$ cat config.mk
export PLATFORM = ihp-sg13g2
export DESIGN_NAME = skipjack_cmd_ctrl
export DESIGN_NICKNAME = d
export VERILOG_FILES = /design/src/rtl/skipjack_cmd_ctrl.sv
export SDC_FILE = /design/constraint.sdc
export NUM_CORES = 1
export LEC_CHECK = 0
export ABC_AREA = 1
export BUFFER_PORTS_ARGS = -buffer_cell sg13g2_buf_2
export CAP_MARGIN = 30
export CORE_MARGIN = 22
export CORE_UTILIZATION = 30
export CTS_BUF_LIST = sg13g2_buf_4
export DETAILED_ROUTE_END_ITERATION = 7
export HOLD_SLACK_MARGIN = 0.1
export PLACE_DENSITY = 0.52
export SLEW_MARGIN = 20
export SYNTH_ARGS = -nofsm -noshare
export SYNTH_HDL_FRONTEND = slang
export SYNTH_SLANG_ARGS = --single-unit
export TNS_END_PERCENT = 100
$ cat constraint.sdc
create_clock -name clk -period 3.85 [get_ports clk]
set_input_delay 0.5775 -clock clk [delete_from_list [all_inputs] [get_ports clk]]
set_output_delay 0.5775 -clock clk [all_outputs]
set_load 0.02 [all_outputs]
$ cat src/rtl/skipjack_cmd_ctrl.sv
// skipjack_cmd_ctrl: byte-command front end for the iterative Skipjack core.
// Parses 'K' (10-byte key load) and 'E' (8-byte block encrypt) commands from
// the UART RX byte stream. It drives one block through the cipher and returns
// the 8 result bytes, most significant byte first, on the UART TX byte stream.
// Optional feature macro: SKIPJACK_CTRL_STATUS_EN adds a STATUS state that
// sends ACK (0x06) after a key load, and NAK (0x15) after an unknown command
// or a receive timeout.
module skipjack_cmd_ctrl #(
  parameter logic [79:0] KEY_RESET      = 80'h00998877665544332211,
  parameter int unsigned TIMEOUT_CYCLES = 1_000_000
) (
  input  logic        clk,
  input  logic        rst,
  input  logic [7:0]  s_axis_rx_tdata,
  input  logic        s_axis_rx_tvalid,
  output logic        s_axis_rx_tready,
  output logic [7:0]  m_axis_tx_tdata,
  output logic        m_axis_tx_tvalid,
  input  logic        m_axis_tx_tready,
  output logic [0:79] key,
  output logic [63:0] m_axis_cph_tdata,
  output logic        m_axis_cph_tvalid,
  input  logic        m_axis_cph_tready,
  input  logic [63:0] s_axis_cph_tdata,
  input  logic        s_axis_cph_tvalid,
  output logic        s_axis_cph_tready,
  output logic        busy
);

  localparam logic [7:0] CMD_KEY = 8'h4B;
  localparam logic [7:0] CMD_ENC = 8'h45;

  localparam bit          TO_EN   = (TIMEOUT_CYCLES != 0);
  localparam int unsigned TW      = (TIMEOUT_CYCLES > 1) ? $clog2(TIMEOUT_CYCLES) : 1;
  localparam logic [TW-1:0] TO_LAST = TW'(TIMEOUT_CYCLES - 1);

`ifdef SKIPJACK_CTRL_STATUS_EN
  localparam logic [7:0] ACK = 8'h06;
  localparam logic [7:0] NAK = 8'h15;

  typedef enum logic [2:0] {
    IDLE, KEY_RX, BLK_RX, CPH_SEND, CPH_WAIT, TX_RESULT, STATUS
  } state_t;

  // Terminal states of a key load and of an aborted/unknown command.
  localparam state_t AFTER_KEY = STATUS;
  localparam state_t AFTER_ERR = STATUS;
`else
  typedef enum logic [2:0] {
    IDLE, KEY_RX, BLK_RX, CPH_SEND, CPH_WAIT, TX_RESULT
  } state_t;

  localparam state_t AFTER_KEY = IDLE;
  localparam state_t AFTER_ERR = IDLE;
`endif

  state_t        state, state_n;
  logic [3:0]    cnt;
  logic [TW-1:0] timer;
  logic [0:71]   shadow;
  logic [63:0]   blk;
  logic [63:0]   res;
`ifdef SKIPJACK_CTRL_STATUS_EN
  logic [7:0]    status;
`endif

  logic in_rx;
  logic rx_hs, tx_hs, cph_out_hs, cph_in_hs;
  logic timeout;
  logic cmd_known;

  assign in_rx      = (state == KEY_RX) || (state == BLK_RX);
  assign rx_hs      = s_axis_rx_tvalid & s_axis_rx_tready;
  assign tx_hs      = m_axis_tx_tvalid & m_axis_tx_tready;
  assign cph_out_hs = m_axis_cph_tvalid & m_axis_cph_tready;
  assign cph_in_hs  = s_axis_cph_tvalid & s_axis_cph_tready;
  assign timeout    = TO_EN && in_rx && !rx_hs && (timer == TO_LAST);
  assign cmd_known  = (s_axis_rx_tdata == CMD_KEY) || (s_axis_rx_tdata == CMD_ENC);

  // State register.
  always_ff @(posedge clk) begin
    if (rst) state <= IDLE;
    else     state <= state_n;
  end

  // Next-state logic and stream control outputs decoded from the state.
  always_comb begin
    state_n           = state;
    s_axis_rx_tready  = 1'b0;
    m_axis_tx_tvalid  = 1'b0;
    m_axis_tx_tdata   = res[63:56];
    m_axis_cph_tvalid = 1'b0;
    s_axis_cph_tready = 1'b0;
    busy              = (state != IDLE);
    m_axis_cph_tdata  = blk;

    unique case (state)
      IDLE: begin
        s_axis_rx_tready = !rst;
        if (rx_hs) begin
          if (s_axis_rx_tdata == CMD_KEY)      state_n = KEY_RX;
          else if (s_axis_rx_tdata == CMD_ENC) state_n = BLK_RX;
          else                                 state_n = AFTER_ERR;
        end
      end
      KEY_RX: begin
        s_axis_rx_tready = !rst;
        if (rx_hs && cnt == 4'd9) state_n = AFTER_KEY;
        else if (timeout)         state_n = AFTER_ERR;
      end
      BLK_RX: begin
        s_axis_rx_tready = !rst;
        if (rx_hs && cnt == 4'd7) state_n = CPH_SEND;
        else if (timeout)         state_n = AFTER_ERR;
      end
      CPH_SEND: begin
        m_axis_cph_tvalid = 1'b1;
        if (cph_out_hs) state_n = CPH_WAIT;
      end
      CPH_WAIT: begin
        s_axis_cph_tready = 1'b1;
        if (cph_in_hs) state_n = TX_RESULT;
      end
      TX_RESULT: begin
        m_axis_tx_tvalid = 1'b1;
        if (tx_hs && cnt == 4'd7) state_n = IDLE;
      end
`ifdef SKIPJACK_CTRL_STATUS_EN
      STATUS: begin
        m_axis_tx_tvalid = 1'b1;
        m_axis_tx_tdata  = status;
        if (tx_hs) state_n = IDLE;
      end
`endif
      default: state_n = IDLE;
    endcase
  end

  // Datapath: byte shifting, key commit, result capture, counters.
  always_ff @(posedge clk) begin
    if (rst) begin
      key    <= KEY_RESET;
      shadow <= '0;
      blk    <= '0;
      res    <= '0;
      cnt    <= '0;
      timer  <= '0;
`ifdef SKIPJACK_CTRL_STATUS_EN
      status <= '0;
`endif
    end else begin
      unique case (state)
        IDLE: begin
          cnt   <= '0;
          timer <= '0;
`ifdef SKIPJACK_CTRL_STATUS_EN
          if (rx_hs && !cmd_known) status <= NAK;
`endif
        end
        KEY_RX: begin
          if (rx_hs) begin
            // Only the first nine bytes are held; the tenth goes straight
            // into the key together with them so the update is atomic.
            shadow <= {shadow[8:71], s_axis_rx_tdata};
            cnt    <= cnt + 4'd1;
            timer  <= '0;
            if (cnt == 4'd9) begin
              key <= {shadow, s_axis_rx_tdata};
`ifdef SKIPJACK_CTRL_STATUS_EN
              status <= ACK;
`endif
            end
          end else begin
            timer <= timer + TW'(1);
`ifdef SKIPJACK_CTRL_STATUS_EN
            if (timeout) status <= NAK;
`endif
          end
        end
        BLK_RX: begin
          if (rx_hs) begin
            blk   <= {blk[55:0], s_axis_rx_tdata};
            cnt   <= cnt + 4'd1;
            timer <= '0;
          end else begin
            timer <= timer + TW'(1);
`ifdef SKIPJACK_CTRL_STATUS_EN
            if (timeout) status <= NAK;
`endif
          end
        end
        CPH_WAIT: begin
          if (cph_in_hs) begin
            res <= s_axis_cph_tdata;
            cnt <= '0;
          end
        end
        TX_RESULT: begin
          if (tx_hs) begin
            res <= {res[55:0], 8'h00};
            cnt <= cnt + 4'd1;
          end
        end
        default: ;
      endcase
    end
  end

endmodule
$ cat ihp-sg13g2_excerpts/config.mk
# From ihp-sg13g2/config.mk (excerpt)
# The design's config.mk overrides what is set with ?=.
export DONT_USE_CELLS += \
sg13g2_lgcp_1 \
sg13g2_sighold \
sg13g2_slgcp_1 \
sg13g2_dfrbp_2
export MIN_ROUTING_LAYER    ?= Metal2
export MAX_ROUTING_LAYER    ?= Metal5
$ cat ihp-sg13g2_excerpts/tech.lef
# From ihp-sg13g2/lef/sg13g2_tech.lef (excerpt)
LAYER Metal1
  TYPE ROUTING ;
  DIRECTION HORIZONTAL ;
  PITCH 0.42 ;
  WIDTH 0.16 ;
END Metal1
LAYER Metal2
  TYPE ROUTING ;
  DIRECTION VERTICAL ;
  PITCH 0.48 ;
  WIDTH 0.20 ;
END Metal2
LAYER Metal3
  TYPE ROUTING ;
  DIRECTION HORIZONTAL ;
  PITCH 0.42 ;
  WIDTH 0.20 ;
END Metal3
LAYER Metal4
  TYPE ROUTING ;
  DIRECTION VERTICAL ;
  PITCH 0.48 ;
  WIDTH 0.20 ;
END Metal4
LAYER Metal5
  TYPE ROUTING ;
  DIRECTION HORIZONTAL ;
  PITCH 0.42 ;
  WIDTH 0.20 ;
END Metal5
# From ihp-sg13g2/lef/sg13g2_stdcell.lef (excerpt)
SITE CoreSite
  CLASS CORE ;
  SIZE 0.48 BY 3.78 ;
END CoreSite
$ cat ihp-sg13g2_excerpts/setRC.tcl
# From ihp-sg13g2/setRC.tcl (excerpt)
# kohm/um and pF/um, for estimates until the routed wires are extracted.
set_layer_rc -layer Metal2 -resistance 2.53519E-03 -capacitance 1.69121E-04
set_layer_rc -layer Metal3 -resistance 1.54329E-03 -capacitance 1.82832E-04
set_layer_rc -layer Metal4 -resistance 6.31424E-04 -capacitance 1.66454E-04
set_layer_rc -layer Metal5 -resistance 6.84051E-04 -capacitance 8.57431E-05
set_wire_rc -signal -resistance 2.07259E-03 -capacitance 1.73072E-04
set_wire_rc -clock -resistance 2.48603E-03 -capacitance 1.44812E-04
$ cat ihp-sg13g2_excerpts/cells.lib
/* An excerpt, not the whole library; the values are those that the flow read. It holds, for a
   selection of cell families, the type with the most instances after synthesis of run 1. It also
   covers part of the worst setup path after synthesis of run 1. Delay tables are given for some
   arcs of that path, cut to the rows and columns near its slews and loads. Further tables are
   examples, with their first few index points only. Other cells, attributes and tables are omitted.
   */
/* ihp-sg13g2/lib/sg13g2_stdcell_typ_1p20V_25C.lib */
library (sg13g2_stdcell_typ_1p20V_25C) {
  delay_model : table_lookup;
  capacitive_load_unit (1,pf);
  leakage_power_unit : "1pW";
  time_unit : "1ns";
  voltage_unit : "1V";
  nom_temperature : 25;
  nom_voltage : 1.2;
  operating_conditions (sg13g2_stdcell_typ_1p20V_25C) {
    process : 1;
    temperature : 25;
    voltage : 1.2;
  }
  lu_table_template (TIMING_DELAY_7x7ds1) {
    variable_1 : input_net_transition;
    variable_2 : total_output_net_capacitance;
  }
  power_lut_template (passive_POWER_7x1ds1) {
    variable_1 : input_transition_time;
  }
  cell (sg13g2_a21oi_1) {
    area : 9.072;
    cell_leakage_power : 114.477;
    pin (Y) {
      direction : "output";
      function : "!((A1*A2)+B1)";
      timing () {
        related_pin : "A2";
        timing_sense : negative_unate;
        timing_type : combinational;
        cell_fall (TIMING_DELAY_7x7ds1) {
          index_1 ("0.0186, 0.0966");
          index_2 ("0.001, 0.0234, 0.039");
          values ( \
            "0.0437264, 0.138243, 0.202253", \
            "0.0725252, 0.175583, 0.240124" \
          );
        }
      }
    }
    pin (A1) {
      direction : "input";
      capacitance : 0.00301392;
    }
    pin (A2) {
      direction : "input";
      capacitance : 0.00304949;
    }
    pin (B1) {
      direction : "input";
      capacitance : 0.00287829;
    }
  }
  cell (sg13g2_buf_1) {
    area : 7.2576;
    pin (X) {
      direction : "output";
      function : "A";
      timing () {
        related_pin : "A";
        timing_sense : positive_unate;
        timing_type : combinational;
        cell_fall (TIMING_DELAY_7x7ds1) {
          index_1 ("0.0186, 0.0966, 0.174");
          index_2 ("0.001, 0.0234");
          values ( \
            "0.0526983, 0.107891", \
            "0.0854813, 0.142136", \
            "0.105421, 0.163464" \
          );
        }
      }
    }
    pin (A) {
      direction : "input";
      capacitance : 0.00226339;
    }
  }
  cell (sg13g2_buf_2) {
    area : 9.072;
    pin (X) {
      direction : "output";
      function : "A";
      timing () {
        related_pin : "A";
        timing_sense : positive_unate;
        timing_type : combinational;
        cell_rise (TIMING_DELAY_7x7ds1) {
          index_1 ("0.0186, 0.0966");
          index_2 ("0.001, 0.0468");
          values ( \
            "0.0560683, 0.126202", \
            "0.0935084, 0.164723" \
          );
        }
      }
    }
    pin (A) {
      direction : "input";
      capacitance : 0.00261926;
    }
  }
  cell (sg13g2_buf_8) {
    area : 23.5872;
    pin (X) {
      direction : "output";
      function : "A";
      timing () {
        related_pin : "A";
        timing_sense : positive_unate;
        timing_type : combinational;
        cell_rise (TIMING_DELAY_7x7ds1) {
          index_1 ("0.0966, 0.174, 0.3294");
          index_2 ("0.001, 0.1872, 0.312");
          values ( \
            "0.0936785, 0.167695, 0.211413", \
            "0.118276, 0.194256, 0.23788", \
            "0.153844, 0.234287, 0.277558" \
          );
        }
      }
    }
    pin (A) {
      direction : "input";
      capacitance : 0.00856578;
    }
  }
  cell (sg13g2_dfrbpq_1) {
    area : 48.9888;
    cell_leakage_power : 510.516;
    pin (Q) {
      direction : "output";
      function : "IQ";
    }
    pin (CLK) {
      direction : "input";
      capacitance : 0.00276968;
      internal_power () {
        rise_power (passive_POWER_7x1ds1) {
          index_1 ("0.0186, 0.0966");
          values ( \
            "0.0110468, 0.0106605" \
          );
        }
      }
    }
    pin (D) {
      direction : "input";
      capacitance : 0.00141962;
    }
    pin (RESET_B) {
      direction : "input";
      capacitance : 0.00508666;
    }
    ff (IQ,IQN) {
      clear : "RESET_B'";
      clocked_on : "CLK";
      next_state : "D";
    }
  }
  cell (sg13g2_inv_2) {
    area : 7.2576;
    pin (Y) {
      direction : "output";
      function : "!(A)";
      timing () {
        related_pin : "A";
        timing_sense : negative_unate;
        timing_type : combinational;
        cell_rise (TIMING_DELAY_7x7ds1) {
          index_1 ("0.0186, 0.0966");
          index_2 ("0.001, 0.0468, 0.078");
          values ( \
            "0.0178818, 0.0843021, 0.127549", \
            "0.0336635, 0.126716, 0.171697" \
          );
        }
      }
    }
    pin (A) {
      direction : "input";
      capacitance : 0.00567488;
    }
  }
  cell (sg13g2_nand2_2) {
    area : 10.8864;
    pin (Y) {
      direction : "output";
      function : "!(A*B)";
      timing () {
        related_pin : "A";
        timing_sense : negative_unate;
        timing_type : combinational;
        cell_fall (TIMING_DELAY_7x7ds1) {
          index_1 ("0.0186, 0.0966");
          index_2 ("0.001, 0.0468");
          values ( \
            "0.027759, 0.128487", \
            "0.0486642, 0.169885" \
          );
        }
      }
    }
    pin (A) {
      direction : "input";
      capacitance : 0.00559162;
    }
    pin (B) {
      direction : "input";
      capacitance : 0.00571313;
    }
  }
  cell (sg13g2_nor2_1) {
    area : 7.2576;
    pin (Y) {
      direction : "output";
      function : "!(A+B)";
      timing () {
        related_pin : "A";
        timing_sense : negative_unate;
        timing_type : combinational;
        cell_rise (TIMING_DELAY_7x7ds1) {
          index_1 ("0.0186, 0.0966");
          index_2 ("0.001, 0.0234");
          values ( \
            "0.0419479, 0.172917", \
            "0.0656106, 0.20404" \
          );
        }
      }
    }
    pin (A) {
      direction : "input";
      capacitance : 0.00304068;
    }
    pin (B) {
      direction : "input";
      capacitance : 0.00291906;
    }
  }
  cell (sg13g2_o21ai_1) {
    area : 9.072;
    cell_leakage_power : 126.64;
    pin (Y) {
      direction : "output";
      function : "!((A1+A2)*B1)";
    }
    pin (A1) {
      direction : "input";
      capacitance : 0.00337155;
    }
    pin (A2) {
      direction : "input";
      capacitance : 0.0033406;
    }
    pin (B1) {
      direction : "input";
      capacitance : 0.00320963;
    }
  }
}
* Word-level counts from Yosys, hierarchy flattened
Index checks and enable logic that the tools add are counted. W data, S select, Z words.
Cells by class: add/subtract/negate cells 2, equality and inequality tests 16, mux-type cells 23, bitwise gates (word level) 4, reduce and logical (&&, ||, !) cells 21
Operators with widths (number):
- $mux W64 | 2
- $pmux W64 S2 | 1
- $pmux W20 S2 | 1
- $mux W3 | 7
- $add A20 B1 Y20 const B | 1
- $eq A20 B20 Y1 const B | 1
- $mux W20 | 1
- $pmux W3 S6 | 1
- $eq A8 B7 Y1 const B | 2
- $pmux W4 S4 | 1
- $mux W4 | 3
- $ne A2 B2 Y1 const B | 5
- $reduce_and A4 Y1 | 2
- $eq A3 B2 Y1 const B | 2
- $eq A3 B3 Y1 const B | 2
- $reduce_and A3 Y1 | 2
- $logic_and A1 B1 Y1 | 5
- $add A4 B1 Y4 const B | 1
- $and A1 B1 Y1 | 4
- $eq A4 B3 Y1 const B | 1
- $eq A4 B4 Y1 const B | 1
- $mux W1 | 4
- $mux W2 | 2
- $reduce_and A2 Y1 | 2
- other kinds (10) | 12
Storage, ports and cells: register bits after elaboration 307, input port bits 78, output and inout bits 157, logic and storage cells 73

* Longest topological paths before layout
Gate-level depths: netlist of run 1.
word-level depth 10, mapped depth 14

* Worst setup path before layout of run 1
OpenSTA, ideal clock, no wires.
kind input -> register, from in rst, to reg key[76] in the netlist's numbering, library setup time 123 ps, arrival 1619 ps, required time 3727 ps, slack 2107 ps, stages 12, buffers on the path 4, cell sequence buf_1 -> nor2_1 -> nand2_1 -> inv_2 -> nand2_1 -> buf_4 -> inv_1 -> nand2_2 -> inv_2 -> buf_2 -> buf_8 -> a21oi_1
On the way: longest elaborated chain between the ends 4
RTL lines:
- from (decl) | RTL line 13 | input logic rst,
- $logic_not A1 Y1 | RTL line 99, 107, 112
- $mux W1
- net s_axis_rx_tready | RTL line 16 | output logic s_axis_rx_tready,
- $and A1 B1 Y1 | RTL line 73 | assign rx_hs = s_axis_rx_tvalid & s_axis_rx_tready;
- $reduce_and A3 Y1 (no line)
- to (signal assigned) | RTL line 168 | key <= {shadow, s_axis_rx_tdata};
- to (decl) | RTL line 20 | output logic [0:79] key,
The timed path passes the listed nets, and every way through them passes these cells. A chain may end at the register's enable or synchronous reset.

* Worst setup path in the final report of run 1
from reg state[2], to reg key[10] in the netlist's numbering
On the way: longest elaborated chain between the ends 5, elaborated cells on any way between the ends 7, those cells by class eq/ne (2); mux (1); bitwise (1); reduce/logical (3)
RTL lines:
- from (decl) | RTL line 57 | state_t state, state_n;
- from (signal assigned) | RTL line 83 | else state <= state_n;
- $eq A3 B1 Y1, or another cell as far along | RTL line 97, 152
- $reduce_or A3 Y1 (no line)
- $mux W1
- $and A1 B1 Y1 | RTL line 73
- $reduce_and A3 Y1 (no line) *
Every way passes the cells marked *; elsewhere a longest branch is shown, timed or not.

* Cells and area after synthesis of run 1, for the excerpt's cell types
Instances and area:
- a21oi_1 | number 339, area of all instances 3075.4 um^2
- dfrbpq_1 | number 307, area of all instances 15039.6 um^2
- o21ai_1 | number 282, area of all instances 2558.3 um^2
- buf_1 | number 97, area of all instances 704.0 um^2
- nor2_1 | number 38, area of all instances 275.8 um^2
- buf_2 | number 15, area of all instances 136.1 um^2
- nand2_2 | number 3, area of all instances 32.7 um^2
- buf_8 | number 2, area of all instances 47.2 um^2
- inv_2 | number 2, area of all instances 14.5 um^2
- other types (19) | number 391, area of all instances 2799.2 um^2
- all cells | number 1476, area of all instances 24682.7 um^2

* Cell delays on the worst setup path before layout of run 1
OpenSTA, ideal clock, no wires.
Start of the path: kind input -> register, input arrival 0.5775 ns
Arc by arc:
- buf_1 | pins A -> X, edge in and out fall -> fall, slew at the input 0.0000 ns, fanout 7, load capacitance 0.0179 pF, arc delay 0.0862 ns
- nor2_1 | pins A -> Y, edge in and out fall -> rise, slew at the input 0.0634 ns, fanout 2, load capacitance 0.0229 pF, arc delay 0.1880 ns
- nand2_1 | pins A -> Y, edge in and out rise -> fall, slew at the input 0.2053 ns, fanout 2, load capacitance 0.0087 pF, arc delay 0.1187 ns
- inv_2 | pins A -> Y, edge in and out fall -> rise, slew at the input 0.0919 ns, fanout 5, load capacitance 0.0154 pF, arc delay 0.0614 ns
- nand2_1 | pins A -> Y, edge in and out rise -> fall, slew at the input 0.0508 ns, fanout 1, load capacitance 0.0036 pF, arc delay 0.0511 ns
- buf_4 | pins A -> X, edge in and out fall -> fall, slew at the input 0.0444 ns, fanout 9, load capacitance 0.0207 pF, arc delay 0.0885 ns
- inv_1 | pins A -> Y, edge in and out fall -> rise, slew at the input 0.0315 ns, fanout 2, load capacitance 0.0084 pF, arc delay 0.0461 ns
- nand2_2 | pins A -> Y, edge in and out rise -> fall, slew at the input 0.0439 ns, fanout 3, load capacitance 0.0114 pF, arc delay 0.0588 ns
- inv_2 | pins A -> Y, edge in and out fall -> rise, slew at the input 0.0669 ns, fanout 5, load capacitance 0.0129 pF, arc delay 0.0493 ns
- buf_2 | pins A -> X, edge in and out rise -> rise, slew at the input 0.0419 ns, fanout 10, load capacitance 0.0451 pF, arc delay 0.1351 ns
- buf_8 | pins A -> X, edge in and out rise -> rise, slew at the input 0.1010 ns, fanout 10, load capacitance 0.0322 pF, arc delay 0.1075 ns
- a21oi_1 | pins A2 -> Y, edge in and out rise -> fall, slew at the input 0.0330 ns, fanout 1, load capacitance 0.0014 pF, arc delay 0.0509 ns
At the end point: arrival 1.6191 ns, required time 3.7265 ns, slack 2.1074 ns

==> results of run 1 <==
## synthesized netlist by cell type (all sizes together)
library cell	number
a21oi	340
o21ai	282
a22oi	10
a221oi	3
nor4	6
dfrbpq	307
nand2b	5
and2	1
nand4	3
buf	119
nor2	39
inv	227
nor3	21
nand3	13
a21o	3
nor2b	63
tiehi	1
nand2	32
xnor2	1
## cell type report
class | instances | area, sq um | share of cell area
sequential | 307 | 15040 | 0.4927
multi-input combinational | 822 | 7437 | 0.2437
timing repair buffer | 388 | 3241 | 0.1062
tie | 307 | 2228 | 0.07300
inverter | 227 | 1239 | 0.04060
clock buffer | 81 | 1176 | 0.03852
clock inverter | 29 | 163.3 | 0.005350
## through the flow
step                      utilization  power (mW)  std cells  instance area (sq um)
after CTS                      0.3757       6.954       2161                  30520
after floorplan                     -       5.089       1782                  26900
after detailed placement       0.3592       5.345       2051                  29180
after global routing           0.3757       7.187       2161                  30520
final                          0.3757       6.901       2161                  30520
after global placement         0.3592       5.340       2051                  29180
## power by group
group	total (mW)	switching (mW)	internal (mW)
clock network	1.62	0.818	0.794
registers	4.66	0.105	4.55
logic	0.626	0.416	0.210
total	6.90	1.34	5.56
## routing by layer
metal   vias up  track usage
Metal1     6186            -
Metal2     4956       0.1522
Metal3       79       0.1097
Metal4        0            0
Metal5        -            0
## state kept, by name, indices dropped and copies added, names as in the netlist
| register | count |
|---|---|
| cnt | 4 |
| key | 80 |
| m_axis_cph_tdata | 64 |
| res | 64 |
| shadow | 72 |
| state | 3 |
| timer | 20 |
## worst paths after layout
path	startpoint	cells past startpoint	endpoint	slack [ns]
hold / removal	key[13]$_SDFFE_PP0P_	2	key[13]$_SDFFE_PP0P_	0.29
setup / recovery	state[2]$_SDFFE_PP0P_	15	key[10]$_SDFFE_PP0P_	1.69
hold reg to reg	key[13]$_SDFFE_PP0P_	2	key[13]$_SDFFE_PP0P_	0.29
setup reg to reg	state[2]$_SDFFE_PP0P_	15	key[10]$_SDFFE_PP0P_	1.69
## worst register-to-register path: cells and delay by family, from the launching register on
| family | cells | stage delay, ns |
|---|---|---|
| buffers and inverters | 8 | 1.10 |
| DFF | 1 | 0.21 |
| AOI/OAI and AO/OA | 3 | 0.31 |
| and+or+nand+nor | 4 | 0.42 |
## kinds of logic (layout without fill, tap and decap cells)
| group | Yosys count | count (layout) | synth area share |
|---|---|---|---|
| compound gates | 638 | 638 | 0.2365 |
| xor+xnor | 1 | 1 | 0.0005881 |
| buf+inv | 346 | 725 | 0.08909 |
| flops | 307 | 307 | 0.6093 |
| other cells | 1 | 307 | 0.0002940 |
| simple gates | 183 | 183 | 0.06417 |
==> summary.txt, run 1 <==
Detailed routing
  – 1st-iter DRT viols: 367
  – DRT Pass-1 Iters: 5
  – Antenna Violating Nets Remaining: 0
  – Highest metal used: Metal4
  – Vias per cell: 5.193
  – Metal2 wire length: 28.12 mm
  – DR vias: 11220
  – DRT Wirelength: 54.21 mm
  – Metal4 WL: 624 microns
  – # DRC: 0
  – Metal3 routed WL: 25.46 mm
  – Average routed wire per standard cell: 25.09 microns

Worst setup path
  – Crit Path Max Fanout: 8
  – Crit path DAT: 2.49 ns
  – Slowest cell on crit path: dfrbpq_1
  – Worst Setup Start Kind: flop
  – Worst Setup Path Type: flop to flop
  – Worst Path Required: 4.17 ns
  – Critical Path Sink Type: flop
  – CP top delay family: buffers and inverters
  – Worst path bufs/invs: 8
  – Peak per-stage delay on the critical path: 0.21 ns
  – CP Cell Sequence: inv_1 -> a21oi_2 -> nor2_1 -> nand2_1 -> inv_2 -> nand2_1 -> inv_1 -> nand2_2 -> buf_1 -> buf_1 -> buf_1 -> buf_1 -> buf_1 -> o21ai_1 -> a21oi_1
  – Cell mode on critical path: buf_1

Floorplan
  – Ports: 235
  – Die H: 330.8 microns
  – Core Area: 81240 sq um
  – Total die area: 109500 sq um
  – Tapcell Cnt: 0
  – Horiz. Die Dim: 330.8 microns
  – Row Count: 75
  – Initial Util: 0.3038

Logic synthesis
  – Register bit count reported by yosys: 307
  – Synth unique cells: 28
  – Synth area leader: dfrbpq_1
  – Sequential fraction of the synthesis area: 0.6093
  – Avg Cell Area, Syn: 16.72 sq um
  – Post-Syn Area: 24680 sq um
  – Top cell type's share of synthesized area: 0.6093
  – Area contributors post-synth: dfrbpq_1 (61%), a21oi_1 (12%), o21ai_1 (10%)
  – Post-Syn Instances: 1476
  – Yosys Warn Count: 1

CTS
  – CTS tree: done
  – Max clock buf depth: 3
  – H-tree depth: 4
  – Cts-stage hold buffer count: 0
  – Sink Count: 307
  – CTS Root Cell: buf_4
  – Post_cts resized: 0
  – Clk pin slew, worst setup/hold paths: 0.04 ns
  – Clock latency on the worst-skew pair: 0.45 ns
  – Number of buffers added for setup after CTS: 0
  – Total CTS buffers: 75

Global routing
  – All-Layer GR Usage: 0.06448
  – GRT Residual Overflow: 0
  – Global-route wire length before repair: 81.22 mm
  – Antenna violations before repair: 0
  – Vias in the first global route: 11870
  – Largest net degree at the start of global routing: 17

Hold path
  – HP Class: flop to flop

Pwr
  – Worst VDD drop: 9204 uV
  – Pwr/cell area: 226.1 nW/um^2
  – Leakage: 3264 nW

STA
  – Setup ws final: 1.685 ns
  – Total negative slack: 0 ns
  – Fmax: 461.9 MHz
  – Max-fanout violation count: 1
  – Worst Tran Pin Value: 0.6183 ns
  – Hold slack: 0.2883 ns
  – Final Cycle Share: 0.5623
  – RSZ-0062 raised after global routing: no
  – Endpoints failing setup: 0
  – Fin. Hold Viols: 0
  – Slew Limit Fails: 0
  – Slew HR: 0.7534
  – Min Tclk post-route: 2.165 ns
  – Clock skew: 0.01409 ns

Finish
  – # nets final: 2206
  – Synth-to-layout area growth: 23.66%
  – Most frequent cells in the layout: a21oi_1 (339), dfrbpq_1 (307), tiehi (307), o21ai_1 (282), inv_1 (251)
  – Commonest non-fill, non-tap cell in the layout: a21oi_1
  – # fillers: 5287
  – Number of diodes: 0
  – Fraction of layout cells with a size suffix above 1: 0.1522

Status
  – Status: complete, but fails checks
  – Failing checks: max-fanout violations

Place
  – Port buffer count: 234
  – Final Wtd Congestion: 0.5099
  – Detailed placement HPWL: 43.31 mm
  – Placement Setup Slack: 1.395 ns

Job
  – Max_cap viols: 0
Power figures use the tool's default switching activity.
==> run 2, diff against run 1 <==
--- a/config.mk
+++ b/config.mk
@@ -5,7 +5,7 @@
 export SDC_FILE = /design/constraint.sdc
 export NUM_CORES = 1
 export LEC_CHECK = 0
-export ABC_AREA = 1
+export ABC_AREA = 0
 export BUFFER_PORTS_ARGS = -buffer_cell sg13g2_buf_2
 export CAP_MARGIN = 30
 export CORE_MARGIN = 22
==> constraint.sdc (replaced) <==
create_clock -name clk -period 2.15 [get_ports clk]
set_input_delay 0.3225 -clock clk [delete_from_list [all_inputs] [get_ports clk]]
set_output_delay 0.3225 -clock clk [all_outputs]
set_load 0.02 [all_outputs]
==> run 2 against run 1 <==
  * The run still ends with max-fanout violations unresolved
  * Synthesized area increased by 3.8%
  * Global-route usage grew 0.29 points
  * Combinational power grew 61%
  * Sequential cell count did not move
  * Cell count is 3.7% higher
==> summary.txt, run 2 <==
Logic synthesis
  – Post-Syn Instances: 1512 (+2.4%)
  – Main synth FF type: dfrbpq_1
  – Commonest cells in the netlist: nand2_1 (451), dfrbpq_1 (307), a21oi_1 (203)
  – Avg Cell Area, Syn: 16.94 sq um (+1.3%)
  – Register bit count reported by yosys: 307 (unchanged)
  – Synth unique cells: 31 (+11%)
  – Area contributors post-synth: dfrbpq_1 (59%), nand2_1 (13%), a21oi_1 (7.2%)
  – Sequential fraction of the synthesis area: 0.5872 (-0.02214)
  – Post-Syn Area: 25610 sq um (+3.8%)
  – Yosys Warn Count: 1 (unchanged)
  – Most frequent cell after synthesis: nand2_1
  – Synth area leader: dfrbpq_1
  – Top cell type's share of synthesized area: 0.5872 (-0.02214)

Worst setup path
  – Peak per-stage delay on the critical path: 0.25 ns (+0.04 ns)
  – Worst Path Required: 1.83 ns (-2.34 ns)
  – Slowest cell on crit path: a21o_1
  – Worst path bufs/invs: 3 (-5)
  – CP Cell Sequence: buf_1 -> buf_1 -> a21o_1 -> nor2_1 -> buf_2
  – Cell mode on critical path: buf_1
  – Critical Path Sink Type: output pin
  – WP depth: 5 (-10)
  – Crit Path Max Fanout: 8 (unchanged)
  – Worst Setup Start Kind: flop
  – Crit path DAT: 1.49 ns (-1.00 ns)
  – CP top delay family: buffers and inverters
  – Worst Setup Path Type: flop to output pin
  – Worst reg2reg path depth: 9 (-6)

Place
  – Final Wtd Congestion: 0.5304 (+4.0%)
  – Detailed placement HPWL: 45.45 mm (+5.0%)
  – Port buffer count: 234 (unchanged)
  – Area after DPL: 30040 sq um (+2.9%)

CTS
  – CTS tree: done
  – Max clock buf depth: 3 (unchanged)
  – Clk pin slew, worst setup/hold paths: 0.04 ns (about the same)
  – H-tree depth: 4 (unchanged)
  – Sink Count: 307 (unchanged)
  – Clock latency on the worst-skew pair: 0.46 ns (about the same)
  – Total CTS buffers: 76 (+1.3%)
  – Number of buffers added for setup after CTS: 0 (unchanged)
  – CTS Root Cell: buf_4

Finish
  – # fillers: 5505 (+4.1%)
  – Biggest register: key
  – Commonest non-fill, non-tap cell in the layout: nand2_1
  – Regs by FF count: key x80, shadow x72
  – Synth-to-layout area growth: 25.05%
  – # nets final: 2288 (+3.7%)
  – Largest register FFs: 80 (unchanged)
  – Most frequent cells in the layout: nand2_1 (451), dfrbpq_1 (307), tiehi (307), buf_2 (243), a21oi_1 (203)
  – Fraction of layout cells with a size suffix above 1: 0.1495 (-0.002757)
  – Final Cell Area: 32030 sq um (+4.9%)
  – Post-route core utilization: 0.3771 (+0.001349)
  – Number of diodes: 0 (unchanged)

Floorplan
  – Die H: 336.2 microns (+1.6%)
  – Ports: 235 (unchanged)
  – Horiz. Die Dim: 336.2 microns (+1.6%)
  – Row Count: 77 (+2.7%)
  – Core Area: 84940 sq um (+4.6%)
  – Tapcell Cnt: 0 (unchanged)
  – Initial Util: 0.3015 (-0.002288)
  – Total die area: 113000 sq um (+3.3%)

STA
  – Fin. Hold Viols: 0 (unchanged)
  – Slew HR: 0.8066 (+0.05323)
  – Total negative slack: 0 ns (unchanged)
  – RSZ-0062 raised after global routing: no
  – Max-fanout violation count: 1 (unchanged)
  – Fmax: 551.8 MHz
  – Endpoints failing setup: 0 (unchanged)
  – Worst Tran Pin Value: 0.4848 ns (-0.1335 ns)
  – Final Cycle Share: 0.8429
  – Slew Limit Fails: 0 (unchanged)
  – Clock skew: 0.01976 ns (+0.005672 ns)
  – Min Tclk post-route: 1.812 ns

Global routing
  – Antenna violations before repair: 0 (unchanged)
  – Vias in the first global route: 12500 (+5.3%)
  – Global-route wire length before repair: 88.51 mm (+9.0%)
  – Largest net degree at the start of global routing: 17 (unchanged)
  – GRT Residual Overflow: 0 (unchanged)
  – All-Layer GR Usage: 0.06738 (+0.002901)

Detailed routing
  – Average routed wire per standard cell: 25.99 microns (+3.6%)
  – Antenna Violating Nets Remaining: 0 (unchanged)
  – DR vias: 11650 (+3.8%)
  – DRT Pass-1 Iters: 4 (-1)
  – Vias per cell: 5.197 (about the same)
  – # DRC: 0 (unchanged)
  – DRT Wirelength: 58.25 mm (+7.5%)
  – 1st-iter DRT viols: 449 (+22%)

Pwr
  – Leakage: 3408 nW (+4.4%)
  – Pwr/cell area: 369.3 nW/um^2 (+63%)
  – Internal: 9.622 mW (+73%)
  – Net switching power: 2.204 mW (+65%)
  – Clock network power share: 0.247 (+0.013)
  – Worst VDD drop: 11710 uV (+27%)
  – Comb pwr share: 0.085 (-0.006)
  – Switching Share: 0.1863 (-0.007749)
  – Register share of total power: 0.667 (-0.008)

Job
  – Max_cap viols: 0 (unchanged)

Status
  – Failing checks: max-fanout violations
  – Status: complete, but fails checks

Hold path
  – Worst Hold Depth: 4 (+2)
  – HP Class: input pin to flop
-- run 2: changes by cell type after synthesis, moves of 57 or more --
cell,delta
mux2_1,+61
nand2_1,+422
nor2b_1,-57
nor2_1,+106
a21oi_1,-136
inv_1,-210
o21ai_1,-266
-- run 2: area by class of cell --
class                           count  area (sq um)  share of cell area
Clock buffer                       81          1176             0.03671
Clock inverter                     28         161.5            0.005042
Inverter                           15         81.65            0.002549
Multi-Input combinational cell   1058          9270              0.2894
Sequential cell                   307         15040              0.4696
Tie cell                          307          2228             0.06956
Timing Repair Buffer              445          4073              0.1272
-- run 2: power groups by stage --
stage / Combinational (mW) / Clock, mW / Sequential, mW
3_3_place_gp: 0.956 / 0 / 7.99
5_1_grt: 1.14 / 3.25 / 7.89
4_1_cts: 0.992 / 3.00 / 7.89
6_report: 1.01 / 2.93 / 7.89
2_1_floorplan: 0.721 / 0 / 7.97
3_5_place_dp: 0.966 / 0 / 7.99
-- run 2: timing repair --
item / 4_1_cts / 5_1_grt
resized for setup: 0 / 0
hold buffers: 19 / 21
hold endpoints to repair: 33 / 21
-- run 2: metal layers --
| layer | vias to the layer above | wire, microns | GRT usage |
|---|---|---|---|
| Metal1 | 6334 | - | - |
| Metal2 | 5212 | 31300 | 0.1644 |
| Metal3 | 100 | 26330 | 0.1100 |
| Metal4 | 0 | 613 | 0.0005669 |
| Metal5 | - | 0 | 0 |
-- run 2: kinds of logic after synthesis --
| family | share of synthesized area |
|---|---|
| XOR/XNOR | 0.007367 |
| AND/OR/NAND/NOR | 0.2279 |
| AO/OA/AOI/OAI | 0.08343 |
| other | 0.0002834 |
| multiplexers | 0.04321 |
| flip-flops | 0.5872 |
| buffers and inverters | 0.05065 |
-- run 2: worst paths after layout --
check	slack, ns	to	startpoint
setup / recovery	0.34	s_axis_rx_tready	state[0]$_SDFFE_PP0P_
hold reg to reg	0.30	shadow[3]$_SDFFE_PP0P_	shadow[3]$_SDFFE_PP0P_
hold / removal	0.15	res[12]$_SDFFE_PP0P_	s_axis_cph_tdata[12]
setup reg to reg	0.43	key[20]$_SDFFE_PP1P_	cnt[0]$_SDFFE_PP0P_
-- run 2: stage by stage --
stage | setup slack, ns | hold slack, ns | power, mW | cells
6_report | 0.3378 | 0.1489 | 11.83 | 2241
4_1_cts | 0.2943 | 0.1041 | 11.88 | 2220
2_1_floorplan | 0.8513 | 0.2733 | 8.696 | 1818
3_3_place_gp | 0.3460 | 0.2864 | 8.948 | 2090
3_5_place_dp | 0.2810 | 0.2894 | 8.959 | 2092
5_1_grt | 0.1435 | 0.1004 | 12.29 | 2241
-- run 2: worst reg2reg max path, delay by kind of cell (launching register included) --
| kind | cells | stage delay, ns |
|---|---|---|
| simple gates | 4 | 0.88 |
| flops | 1 | 0.22 |
| buf+inv | 5 | 0.51 |
==> run 3, diff against run 2 <==
==> constraint.sdc (replaced) <==
create_clock -name clk -period 1.89 [get_ports clk]
set_input_delay 0.2835 -clock clk [delete_from_list [all_inputs] [get_ports clk]]
set_output_delay 0.2835 -clock clk [all_outputs]
set_load 0.02 [all_outputs]
==> run 3 against run 2 <==
  * The run still ends with max-fanout violations unresolved
  * Sequential cell count did not move
  * Worst setup slack got worse by 0.16 ns
  * Global-route usage barely moved
  * Largest cell class unchanged
  * Clock-buffer cell count did not move
  * Via count rose by 1.3%
  * Clock power rose by 13%
  * Design area rose by 1.9%
  * Sequential share of layout area fell by 0.89 points
  * Register-to-register slack got worse by 0.13 ns
  * Wire length rose by 0.43%
  * Critical endpoint is now m_axis_tx_tvalid
  * Die area did not move
  * Clock skew fell by 0.0060 ns
  * Largest power group unchanged
==> summary.txt, run 3 (same netlist as run 2, synthesis figures left out) <==
Status
  – Status: complete, but fails checks
  – Failing checks: max-fanout violations

Worst setup path
  – Peak per-stage delay on the critical path: 0.26 ns (about the same)
  – Crit Path Max Fanout: 7 (-1)
  – Crit path DAT: 1.43 ns (-0.06 ns)
  – Critical Path Sink Type: output pin
  – Worst Path Required: 1.61 ns (-0.22 ns)
  – Worst path bufs/invs: 2 (-1)
  – Slowest cell on crit path: dfrbpq_1
  – Worst Setup Path Type: flop to output pin
  – Setup slack, reg-to-reg: 0.30 ns (-0.13 ns)
  – CP top delay family: simple AND/OR/NAND/NOR gates
  – Reg-to-reg startpoint: state[2]$_SDFFE_PP0P_
  – Worst reg2reg path depth: 8 (-1)
  – CP Cell Sequence: nor2b_1 -> nand2_1 -> inv_1 -> buf_2
  – R2r endpoint: res[17]$_SDFFE_PP0P_
  – Worst Setup Start Kind: flop

Global routing
  – Global-route wire length before repair: 88.62 mm (+0.12%)
  – Largest net degree at the start of global routing: 17 (unchanged)
  – GRT Residual Overflow: 0 (unchanged)
  – All-Layer GR Usage: 0.06771 (+0.0003267)
  – Vias in the first global route: 12750 (+2.0%)
  – Antenna violations before repair: 0 (unchanged)

CTS
  – Clock latency on the worst-skew pair: 0.46 ns (about the same)
  – Max clock buf depth: 3 (unchanged)
  – Number of buffers added for setup after CTS: 0 (unchanged)
  – Clk pin slew, worst setup/hold paths: 0.04 ns (about the same)
  – CTS Root Cell: buf_4
  – Total CTS buffers: 77 (+1.3%)
  – H-tree depth: 4 (unchanged)
  – Sink Count: 307 (unchanged)
  – CTS tree: done

Finish
  – Largest register FFs: 80 (unchanged)
  – Post-route core utilization: 0.3844 (+0.007284)
  – Most frequent cells in the layout: nand2_1 (451), dfrbpq_1 (307), tiehi (307), buf_2 (253), a21oi_1 (203)
  – Number of diodes: 0 (unchanged)
  – Regs by FF count: key x80, shadow x72
  – # fillers: 5451 (-0.98%)
  – Commonest non-fill, non-tap cell in the layout: nand2_1
  – # nets final: 2320 (+1.4%)
  – Biggest register: key
  – Fraction of layout cells with a size suffix above 1: 0.1550 (+0.005542)
  – Synth-to-layout area growth: 27.46%

Hold path
  – Hold Path Sink: res[11]$_SDFFE_PP0P_
  – HP Class: input pin to flop
  – Worst Hold Depth: 4 (unchanged)
  – Hold_sp: s_axis_cph_tdata[11]

Detailed routing
  – Average routed wire per standard cell: 25.69 microns (-1.2%)
  – 1st-iter DRT viols: 438 (-2.4%)
  – Antenna Violating Nets Remaining: 0 (unchanged)
  – DRT Wirelength: 58.50 mm (+0.43%)
  – DRT Pass-1 Iters: 4 (unchanged)
  – Vias per cell: 5.184 (-0.25%)
  – # DRC: 0 (unchanged)
  – DR vias: 11800 (+1.3%)

STA
  – Clock skew: 0.01379 ns (-0.005970 ns)
  – Slew Limit Fails: 0 (unchanged)
  – Final Cycle Share: 0.9044
  – Max-fanout violation count: 1 (unchanged)
  – Total negative slack: 0 ns (unchanged)
  – RSZ-0062 raised after global routing: no
  – Endpoints failing setup: 0 (unchanged)
  – Fmax: 585.0 MHz
  – Min Tclk post-route: 1.709 ns
  – Worst Tran Pin Value: 0.3948 ns (-0.09001 ns)
  – Fin. Hold Viols: 0 (unchanged)
  – Slew HR: 0.8425 (+0.03590)

Place
  – Port buffer count: 234 (unchanged)
  – Final Wtd Congestion: 0.5284 (-0.38%)
  – Detailed placement HPWL: 45.98 mm (+1.2%)

Floorplan
  – Total die area: 113000 sq um (unchanged)
  – Horiz. Die Dim: 336.2 microns (unchanged)
  – Die H: 336.2 microns (unchanged)
  – Tapcell Cnt: 0 (unchanged)
  – Row Count: 77 (unchanged)
  – Ports: 235 (unchanged)
  – Core Area: 84940 sq um (unchanged)
  – Initial Util: 0.3015 (unchanged)

Pwr
  – Switching Share: 0.1852 (-0.001089)
  – Comb pwr share: 0.089 (+0.004)
  – Leakage: 3388 nW (-0.58%)
  – Net switching power: 2.503 mW (+14%)
  – Clock network power share: 0.245 (-0.002)
  – Worst VDD drop: 10040 uV (-14%)
  – Register share of total power: 0.665 (-0.002)
  – Internal: 11.01 mW (+14%)
  – Pwr/cell area: 414.0 nW/um^2 (+12%)

Job
  – Max_cap viols: 0 (unchanged)
## run 3: cell types whose count changed in the layout (fill, tap and decap cells not counted)
| cell | change |
|---|---|
| buf_1 | -18 |
| buf_8 | +1 |
| inv_1 | +6 |
| buf_2 | +10 |
| inv_2 | -2 |
| buf_4 | +8 |
| dlygate4sd3_1 | +30 |
| inv_4 | +1 |
## run 3: worst register-to-register path: cells and delay by family, from the launching register on
family                 cells  stage delay, ns
DFF                        1            0.26
muxes                      1            0.18
buffers and inverters      3            0.49
and+or+nand+nor            4            0.53
## run 3: repair_timing
action / 4_1_cts / 5_1_grt
resized for setup: 0 / 0
hold buffers: 63 / 7
endpoints found under the hold margin: 79 / 7
## run 3: how the worst max path moves through the flow
stage	startpoint	endpoint	cells past startpoint
finish	state[2]$_SDFFE_PP0P_	m_axis_tx_tvalid	4
global route	state[2]$_SDFFE_PP0P_	m_axis_tx_tvalid	4
detailed placement	s_axis_rx_tvalid	m_axis_cph_tdata[39]$_SDFFE_PP0P_	8
global placement	s_axis_rx_tvalid	m_axis_cph_tdata[55]$_SDFFE_PP0P_	8
CTS	state[2]$_SDFFE_PP0P_	m_axis_tx_tvalid	4
floorplan	rst	key[75]$_SDFFE_PP1P_	11
## run 3: stage by stage
stage                     cells  hold slack (ns)  cell area [sq um]  setup WS, ns  power, mW
final                      2277           0.1341              32650        0.1806      13.51
after global routing       2277           0.1012              32650       0.04246      14.05
after CTS                  2270           0.1022              32530        0.1537      13.59
after detailed placement   2093           0.2851              30140        0.2147      10.21
after global placement     2092           0.2791              30130        0.2544      10.20
after floorplan            1818           0.2733              27830        0.6303      9.892
## run 3: layout make-up
| type | count | area, sq um | area share |
|---|---|---|---|
| repair buffers | 476 | 4663 | 0.1428 |
| flip-flops and latches | 307 | 15040 | 0.4607 |
| clock buffers | 81 | 1176 | 0.03601 |
| clock inverters | 33 | 190.5 | 0.005835 |
| tie cells | 307 | 2228 | 0.06824 |
| multi-input cells | 1058 | 9270 | 0.2839 |
| inverters | 15 | 81.65 | 0.002501 |
## run 3: power by group through the flow
stage / combinational [mW] / clock, mW / sequential (mW)
4_1_cts: 1.19 / 3.41 / 8.99
2_1_floorplan: 0.821 / 0 / 9.07
3_5_place_dp: 1.11 / 0 / 9.11
6_report: 1.21 / 3.32 / 8.99
5_1_grt: 1.35 / 3.71 / 8.99
3_3_place_gp: 1.10 / 0 / 9.10
## run 3: layer usage
metal	vias up	track usage	wire length (microns)
Metal1	6414	-	-
Metal2	5280	0.1611	30890
Metal3	109	0.1130	26750
Metal4	0	0.001550	864
Metal5	-	0	0
